===== config.mk =====
export PLATFORM = asap7
export DESIGN_NAME = mac_chunk_seq
export DESIGN_NICKNAME = d
export VERILOG_FILES = /design/src/rtl/mac_chunk_seq.sv
export SDC_FILE = /design/constraint.sdc
export NUM_CORES = 1
export LEC_CHECK = 0
export BUFFER_PORTS_ARGS = -buffer_cell BUFx2_ASAP7_75t_R
export CAP_MARGIN = 20
export CELL_PAD_IN_SITES_DETAIL_PLACEMENT = 0
export CELL_PAD_IN_SITES_GLOBAL_PLACEMENT = 1
export CORE_ASPECT_RATIO = 0.7
export CORE_MARGIN = 1.5
export CORE_UTILIZATION = 30
export CORNER = TC
export DETAILED_ROUTE_END_ITERATION = 10
export GPL_TIMING_DRIVEN = 0
export HOLD_SLACK_MARGIN = 15.0
export MAX_ROUTING_LAYER = M5
export PLACE_DENSITY = 0.59
export SYNTH_ARGS = -nofsm -noshare
export SYNTH_HDL_FRONTEND = slang
export SYNTH_SLANG_ARGS = --single-unit

===== constraint.sdc =====
# times in ps, capacitances in fF
create_clock -name clk -period 550 [get_ports clk]
set_clock_uncertainty 20 [all_clocks]
set_input_delay 27.5 -clock clk [delete_from_list [all_inputs] [get_ports clk]]
set_output_delay 27.5 -clock clk [all_outputs]
set_load 5 [all_outputs]

===== src/rtl/mac_chunk_seq.sv =====
// mac_chunk_seq: streams operand chunks into an external dot-product MAC and
// accumulates its results into a wider signed sum with a held output.
`timescale 1ns/1ps

module mac_chunk_seq #(
    parameter int unsigned bw      = 8,
    parameter int unsigned pr      = 8,
    parameter int unsigned bw_psum = 2*bw+6,
    parameter int unsigned bw_acc  = bw_psum+4,
    parameter int unsigned len_bw  = 4
) (
    input  logic                clk,
    input  logic                reset,
    input  logic                start,
    input  logic [len_bw-1:0]   len,
    output logic                busy,
    input  logic                in_valid,
    output logic                in_ready,
    input  logic [pr*bw-1:0]    in_a,
    input  logic [pr*bw-1:0]    in_b,
    output logic [pr*bw-1:0]    mac_a,
    output logic [pr*bw-1:0]    mac_b,
    input  logic [bw_psum-1:0]  mac_out,
    output logic                out_valid,
    input  logic                out_ready,
    output logic [bw_acc-1:0]   out_psum,
    output logic                done
);

    localparam int unsigned EXT_W = bw_acc - bw_psum;

    typedef enum logic [1:0] {
        IDLE = 2'd0,
        RUN  = 2'd1,
        LAST = 2'd2,
        HOLD = 2'd3
    } state_t;

    state_t              state_q;
    logic [len_bw-1:0]   remaining_q;
    logic                s1_valid_q;
    logic                first_q;
    logic [bw_acc-1:0]   acc_q;
    logic [pr*bw-1:0]    mac_a_q;
    logic [pr*bw-1:0]    mac_b_q;
    logic                out_valid_q;
    logic [bw_acc-1:0]   out_psum_q;
    logic                done_q;
    logic                busy_q;
    logic                in_ready_q;

    logic [bw_acc-1:0]   mac_sext;
    logic [bw_acc-1:0]   acc_d;
    logic                in_hs;

    // Sign-extend the MAC result and form the next running sum.
    always_comb begin
        mac_sext = {{EXT_W{mac_out[bw_psum-1]}}, mac_out};
        acc_d    = (first_q ? '0 : acc_q) + mac_sext;
        in_hs    = in_valid & in_ready_q;
    end

    // Job sequencing, operand capture, accumulation and output holding.
    always_ff @(posedge clk) begin
        if (reset) begin
            state_q     <= IDLE;
            remaining_q <= '0;
            s1_valid_q  <= 1'b0;
            first_q     <= 1'b0;
            acc_q       <= '0;
            mac_a_q     <= '0;
            mac_b_q     <= '0;
            out_valid_q <= 1'b0;
            out_psum_q  <= '0;
            done_q      <= 1'b0;
            busy_q      <= 1'b0;
            in_ready_q  <= 1'b0;
        end else begin
            done_q <= 1'b0;

            if (s1_valid_q) begin
                acc_q   <= acc_d;
                first_q <= 1'b0;
            end

            case (state_q)
                IDLE: begin
                    if (start && (len != '0)) begin
                        remaining_q <= len;
                        s1_valid_q  <= 1'b0;
                        first_q     <= 1'b1;
                        busy_q      <= 1'b1;
                        in_ready_q  <= 1'b1;
                        state_q     <= RUN;
                    end
                end
                RUN: begin
                    if (in_hs) begin
                        mac_a_q     <= in_a;
                        mac_b_q     <= in_b;
                        s1_valid_q  <= 1'b1;
                        remaining_q <= remaining_q - len_bw'(1);
                        if (remaining_q == len_bw'(1)) begin
                            in_ready_q <= 1'b0;
                            state_q    <= LAST;
                        end
                    end else begin
                        s1_valid_q <= 1'b0;
                    end
                end
                LAST: begin
                    // The final chunk's product is folded in directly here.
                    out_psum_q  <= acc_d;
                    out_valid_q <= 1'b1;
                    s1_valid_q  <= 1'b0;
                    state_q     <= HOLD;
                end
                HOLD: begin
                    if (out_ready) begin
                        out_valid_q <= 1'b0;
                        done_q      <= 1'b1;
                        busy_q      <= 1'b0;
                        state_q     <= IDLE;
                    end
                end
                default: begin
                    state_q <= IDLE;
                end
            endcase
        end
    end

    assign busy      = busy_q;
    assign in_ready  = in_ready_q;
    assign mac_a     = mac_a_q;
    assign mac_b     = mac_b_q;
    assign out_valid = out_valid_q;
    assign out_psum  = out_psum_q;
    assign done      = done_q;

endmodule


==> flow_metrics.py, run 1 <==
metrics = {
    "clock_tree": {
        "root_buffer": "BUFx8",
        "clk_path_buf_depth": 2,
        "clkSlewWorstSetupHoldPaths_ps": 15,
        "cts_made_buffers": 17,
        "clock_sinks": 192,
        "clk_latency_ps": 83,
        "cts_tree": "done",
        "cts.htree.levels": 4,
        "postCtsSetupBuffers": 0,
    },
    "final_layout": {
        "fin_cells": 2379,
        "final_nets": 2349,
        "drive_gt1_frac": 0.6134,
        "antenna_cells": 0,
        "area_growth_pct": 46.86,
    },
    "synth": {
        "postSynthCellCount": 1318,
        "ys_seq_area_frac": 0.3482,
        "synth_cell_type_count": 42,
        "synthFlopType": "DFFHQNx1",
        "yosysWarnings": 1,
        "syn-num-nets": 1478,
        "async_reset_ff_frac": 0,
        "syn-cell-area_um2": 160.8,
        "synth_area_per_cell_um2": 0.1220,
        "synth-seq-cells": 192,
    },
    "grt": {
        "grt_max_degree": 20,
        "grt-ovfl-total": 0,
        "grt_usage": 0.1250,
        "grt_pass1_vias": 14000,
        "grt_pass1_wl_um": 8135,
    },
    "min_path": {
        "whs_path_depth": 6,
        "hold_path_startpoint": "out_ready",
        "hold_class": "input port to flip-flop",
        "hold_end": "out_valid",
    },
    "die": {
        "die_area_um2": 686.0,
        "dieHeight_um": 22.37,
        "rows": 71,
        "die_w_um": 30.67,
        "coreArea_um2": 530.0,
        "ios": 317,
        "initial_core_util": 0.3033,
    },
    "timing": {
        "post-route-min-period_ps": 525.6,
        "hold_violations": 0,
        "slew_violations": 0,
        "timing.fmax_ghz": 1.903,
        "worst_slew_pin_slew_ps": 121.2,
        "whs_ps": 16.20,
        "fin_crit_sh": 0.9557,
        "setup_ws_ps": 24.38,
        "setup_viol": 0,
        "relSlewSlack": 0.6212,
        "rsz0062_at_grt": "false",
    },
    "routing": {
        "wl_um": 5851,
        "wl_m2_um": 2521,
        "vias": 16330,
        "wl_m3_um": 2578,
        "m4_length_um": 514,
        "first_pass_iters": 4,
        "vias_per_cell": 6.866,
        "drt_first_iter_violations": 308,
        "wire_per_inst_um": 2.459,
        "drc": 0,
        "ant_nets": 0,
    },
    "worst_setup_path": {
        "slowest_delay_ps": 52,
        "cp.required_ps": 605,
        "r2r_slack_ps": 24,
        "critPathLaunchType": "flip-flop",
        "crit_fanout": 19,
        "rr_worst_depth": 13,
        "crit-reg2reg-launch": "first_q",
        "worst_path_most_repeated_cell": "OA211x2",
        "critPathCaptureType": "flip-flop",
        "worstReg2RegEnd": "out_psum[22]",
        "critPathArrivalTime_ps": 580,
        "crit_slowest_cell": "DFFHQNx1",
        "path_class": "flip-flop to flip-flop",
        "crit_chain": "BUFx6f -> BUFx2 -> BUFx4f -> NAND2x1 -> FAx1 -> OR2x2 -> OA211x2 -> AO221x1 -> OA21x2 -> OA211x2 -> OR3x1 -> OA211x2 -> AND3x1",
    },
    "placed_design": {
        "placedCellCount": 1803,
        "gp_congestion": 0.6390,
        "hpwlAfterDp_um": 4309,
        "numPortBuffers": 307,
        "preCtsSetupSlack_ps": -32.10,
    },
    "run_status": {
        "outcome": "complete, no violations",
    },
    "pwr": {
        "power_leakage_nw": 245.8,
        "power_mw": 1.139,
        "ir_worst_vdd_mv": 3.125,
        "power_density_nw_per_um2": 4825,
    },
    "run": {
        "max-cap-violations": 0,
    },
}
==> through the flow <==
stage / setup TNS (ps) / util / instance area (µm²)
CTS: 0 / 0.4211 / 223.2
global route: 0 / 0.4455 / 236.1
detailed placement: -299.6 / 0.3554 / 188.3
finish: 0 / 0.4455 / 236.1
global placement: -312.8 / 0.3554 / 188.3
floorplan: 0 / - / 160.8
==> synthesized netlist by cell type, drive strengths merged (9+ instances only) <==
cell,count,area share
AOI22,13,0.012
DFFHQN,192,0.35
INV,215,0.059
AO221,18,0.016
XOR2,12,0.012
AOI21,12,0.0087
OAI21,9,0.0065
OA211,184,0.13
AND3,27,0.015
AND2,48,0.026
XNOR2,23,0.023
NOR2,19,0.010
BUF,102,0.048
OR3,28,0.015
OA31,11,0.015
AO21,194,0.11
OR2,16,0.0087
OR4,9,0.0057
NAND2,67,0.036
OA21,56,0.036
==> layout make-up <==
cell class / instances / area (µm²)
Clock buffer: 24 / 6.853
Tap cell: 178 / 5.190
Multi-Input combinational cell: 809 / 87.57
Clock inverter: 7 / 1.137
Sequential cell: 192 / 55.99
Buffer: 101 / 7.727
Inverter: 215 / 9.462
Fill cell: 2811 / 293.9
Timing Repair Buffer: 853 / 62.18
==> sequential cells by signal, summed over array words and instances (netlist names) <==
| signal | flops |
|---|---|
| mac_a | 64 |
| mac_b | 64 |
| acc_q | 26 |
| out_psum | 26 |
| remaining_q | 4 |
| state_q | 2 |
| busy | 1 |
| done | 1 |
| first_q | 1 |
| in_ready | 1 |
| out_valid | 1 |
| s1_valid_q | 1 |
==> cells in the final DEF (no fill, tap or decap), drive strengths merged, types with 8 or more instances in the layout <==
cell type / count
NOR2: 19
XNOR2: 23
BUF: 978
AND2: 48
OA31: 11
OAI21: 9
AOI211: 8
AOI22: 13
AND3: 27
OR4: 9
INV: 220
OA211: 184
OA21: 56
AOI21: 12
OR3: 28
AO221: 18
XOR2: 12
NAND2: 67
AO21: 194
DFFHQN: 192
OR2: 16
==> report_power, final <==
| part | switching [mW] | internal, mW |
|---|---|---|
| clock | 0.187 | 0.272 |
| combinational | 0.114 | 0.126 |
| sequential | 0.00596 | 0.434 |
| total | 0.307 | 0.832 |
==> kinds of logic after synthesis <==
| family | synth area share |
|---|---|
| buf+inv | 0.1071 |
| fa+ha+maj | 0.006167 |
| xor+xnor | 0.03491 |
| compound gates | 0.3661 |
| simple gates | 0.1375 |
| flops | 0.3482 |
==> layer usage <==
metal	track usage	vias to the layer above	part of all wire
M6	-	0	0
M7	-	-	0
M3	0.1699	999	0.44
M2	0.2394	8760	0.43
M5	0.02756	0	0.040
M4	0.03525	249	0.088
M1	-	6326	-
==> repair_timing <==
action / CTS / global route
hold endpoints to repair: 151 / 150
endpoints found under the setup margin: 16 / 0
resized for setup: 2 / 0
hold buffers: 369 / 177
==> critical path, delay by kind of cell (launching register included) <==
family	cells	cell delay (ps)
adder cells (fa/ha/maj)	1	35
buffers and inverters	3	107
AND/OR/NAND/NOR	4	121
flip-flops	1	52
AO/OA/AOI/OAI	5	179
==> worst max-delay path by stage <==
| stage | from | to | cells past startpoint |
|---|---|---|---|
| 6_report | first_q | out_psum[22] | 13 |
| 5_1_grt | first_q | out_psum[22] | 13 |
| 2_1_floorplan | first_q | out_psum[22] | 14 |
| 3_3_place_gp | first_q | out_psum[22] | 14 |
| 4_1_cts | first_q | out_psum[22] | 13 |
| 3_5_place_dp | first_q | out_psum[22] | 14 |
No activity file was read; power rests on OpenSTA's default activity.
==> run 2, diff against run 1 <==
- RECOVER_POWER: unset -> 50
==> run 2 against run 1 <==
Wire length barely moved; cell area about the same; count of clock-buffer cells in the layout did not move; sequential power about the same; register-to-register slack is essentially flat; die area stayed put; worst hold slack barely moved; utilization barely moved; first-iteration DRC count grew 5.5%; power is essentially flat; non-clock buffer count unchanged; setup slack gained 0.49 ps; highest routed layer unchanged.
==> flow_metrics.py, run 2 (synthesis results as in run 1) <==
metrics = {
    "worst_setup_path": {
        "crit-reg2reg-launch": "first_q",
        "crit_chain": "BUFx6f -> BUFx2 -> BUFx4f -> NAND2x1 -> FAx1 -> OR2x2 -> OA211x2 -> AO221x1 -> OA21x2 -> OA211x2 -> OR3x1 -> OA211x2 -> AND3x1",
        "critPathCaptureType": "flip-flop",
        "crit_fanout": 19,
        "cp.required_ps": 605,
        "path_class": "flip-flop to flip-flop",
        "crit_path_start": "first_q",
        "crit_slowest_cell": "DFFHQNx1",
        "critPathArrivalTime_ps": 580,
        "critPathLaunchType": "flip-flop",
        "worst_path_most_repeated_cell": "OA211x2",
        "critPathBufInv": 3,
        "slowest_delay_ps": 52,
        "path_delay_family": "compound AO/OA/AOI/OAI gates",
    },
    "routing": {
        "ant_nets": 0,
        "wl_um": 5846,
        "m4_length_um": 516,
        "wl_m3_um": 2575,
        "vias": 16320,
        "drt_first_iter_violations": 325,
        "wl_m2_um": 2518,
        "drc": 0,
        "vias_per_cell": 6.858,
        "first_pass_iters": 4,
        "wire_per_inst_um": 2.457,
    },
    "pwr": {
        "p_int_uw": 831.5,
        "p_switching_uw": 307.1,
        "power.share.switching": 0.2696,
        "combPwrFrac": 0.211,
        "power_density_nw_per_um2": 4824,
        "power_mw": 1.139,
        "ir_worst_vdd_mv": 3.125,
        "power_leakage_nw": 245.7,
        "p_seq_frac": 0.387,
        "pwr-share-clk": 0.402,
    },
    "timing": {
        "post-route-min-period_ps": 525.1,
        "slew_violations": 0,
        "hold_violations": 0,
        "relSlewSlack": 0.6209,
        "worst_slew_pin_slew_ps": 121.3,
        "timing.fmax_ghz": 1.904,
        "rsz0062_at_grt": "false",
        "setup_viol": 0,
        "tns_ps": 0,
        "fin_crit_sh": 0.9548,
    },
    "placed_design": {
        "hpwlAfterDp_um": 4309,
        "numPortBuffers": 307,
        "gp_congestion": 0.6390,
        "placedCellCount": 1803,
    },
    "clock_tree": {
        "clkSlewWorstSetupHoldPaths_ps": 15,
        "cts_tree": "done",
        "clk_latency_ps": 82,
        "root_buffer": "BUFx8",
        "clk_path_buf_depth": 2,
        "cts.htree.levels": 4,
        "clock_sinks": 192,
        "cts_made_buffers": 17,
    },
    "die": {
        "dieHeight_um": 22.37,
        "coreArea_um2": 530.0,
        "die_w_um": 30.67,
        "ios": 317,
        "initial_core_util": 0.3033,
        "rows": 71,
        "die_area_um2": 686.0,
    },
    "final_layout": {
        "antenna_cells": 0,
        "final_nets": 2349,
        "finalCoreUtilization": 0.4454,
        "drive_gt1_frac": 0.6134,
        "mostFrequentLayoutCells": "BUFx2, INVx1, AO21x1",
        "layout_commonest_cell": "BUFx2",
        "fin_cells": 2379,
        "area_growth_pct": 46.83,
    },
    "grt": {
        "grt_pass1_wl_um": 8135,
        "grt_usage": 0.1250,
        "grt_pass1_vias": 14000,
        "grt_max_degree": 20,
        "grt-ovfl-total": 0,
    },
    "min_path": {
        "hold_path_startpoint": "out_ready",
        "hold_class": "input port to flip-flop",
    },
    "run_status": {
        "outcome": "complete, no violations",
    },
    "run": {
        "max-cap-violations": 0,
    },
}
-- run 2: changes by cell type in the layout (fill, tap and decap cells not counted) --
cell | before | now
BUFx2 | 951 | 952
BUFx4f | 3 | 2
-- run 2: what timing repair did --
action / in CTS / in global routing
setup buffers: 0 / 0
setup endpoints to repair: 16 / 0
hold buffers: 369 / 177
gates resized for setup: 2 / 0
endpoints found under the hold margin: 151 / 150
-- run 2: final timing paths --
check                       to  slack, ps  cells past startpoint
hold / removal       out_valid         16                      6
hold reg to reg   out_psum[18]         51                      2
setup reg to reg  out_psum[22]         25                     13
setup / recovery  out_psum[22]         25                     13
-- run 2: stage by stage --
step,hold WS (ps),instance area (µm²),setup WS (ps)
after floorplan,26.90,160.8,31.67
after CTS,-42.10,223.2,23.88
final,16.20,236.1,24.87
after global placement,43.27,188.3,-32.68
after detailed placement,43.39,188.3,-32.10
after global routing,15.65,236.1,8.702
-- run 2: layer usage --
layer  part of all wire  vias to the layer above  GRT usage
M7                    0                        -          -
M6                    0                        0          -
M5                0.040                        0    0.02756
M4                0.088                      251    0.03525
M3                 0.44                      993     0.1699
M2                 0.43                     8746     0.2394
M1                    -                     6326          -
-- run 2: worst reg2reg max path, delay by kind of cell (launching register included) --
family	cells	stage delay [ps]
AOI/OAI and AO/OA	5	180
and+or+nand+nor	4	125
buffers and inverters	3	108
DFF	1	52
adders and majority gates	1	35
-- run 2: layout make-up --
| class | count | area (µm²) |
|---|---|---|
| Inverter | 215 | 9.462 |
| Tap cell | 178 | 5.190 |
| Clock buffer | 24 | 6.853 |
| Timing Repair Buffer | 853 | 62.18 |
| Fill cell | 2811 | 293.9 |
| Clock inverter | 7 | 1.137 |
| Buffer | 101 | 7.684 |
| Multi-Input combinational cell | 809 | 87.57 |
| Sequential cell | 192 | 55.99 |
-- run 2: power by group through the flow --
stage,registers (mW),logic (mW),clock network [mW]
after floorplan,0.453,0.126,0
after global placement,0.454,0.178,0
after detailed placement,0.454,0.178,0
after CTS,0.441,0.217,0.462
after global routing,0.440,0.250,0.475
final,0.441,0.240,0.458
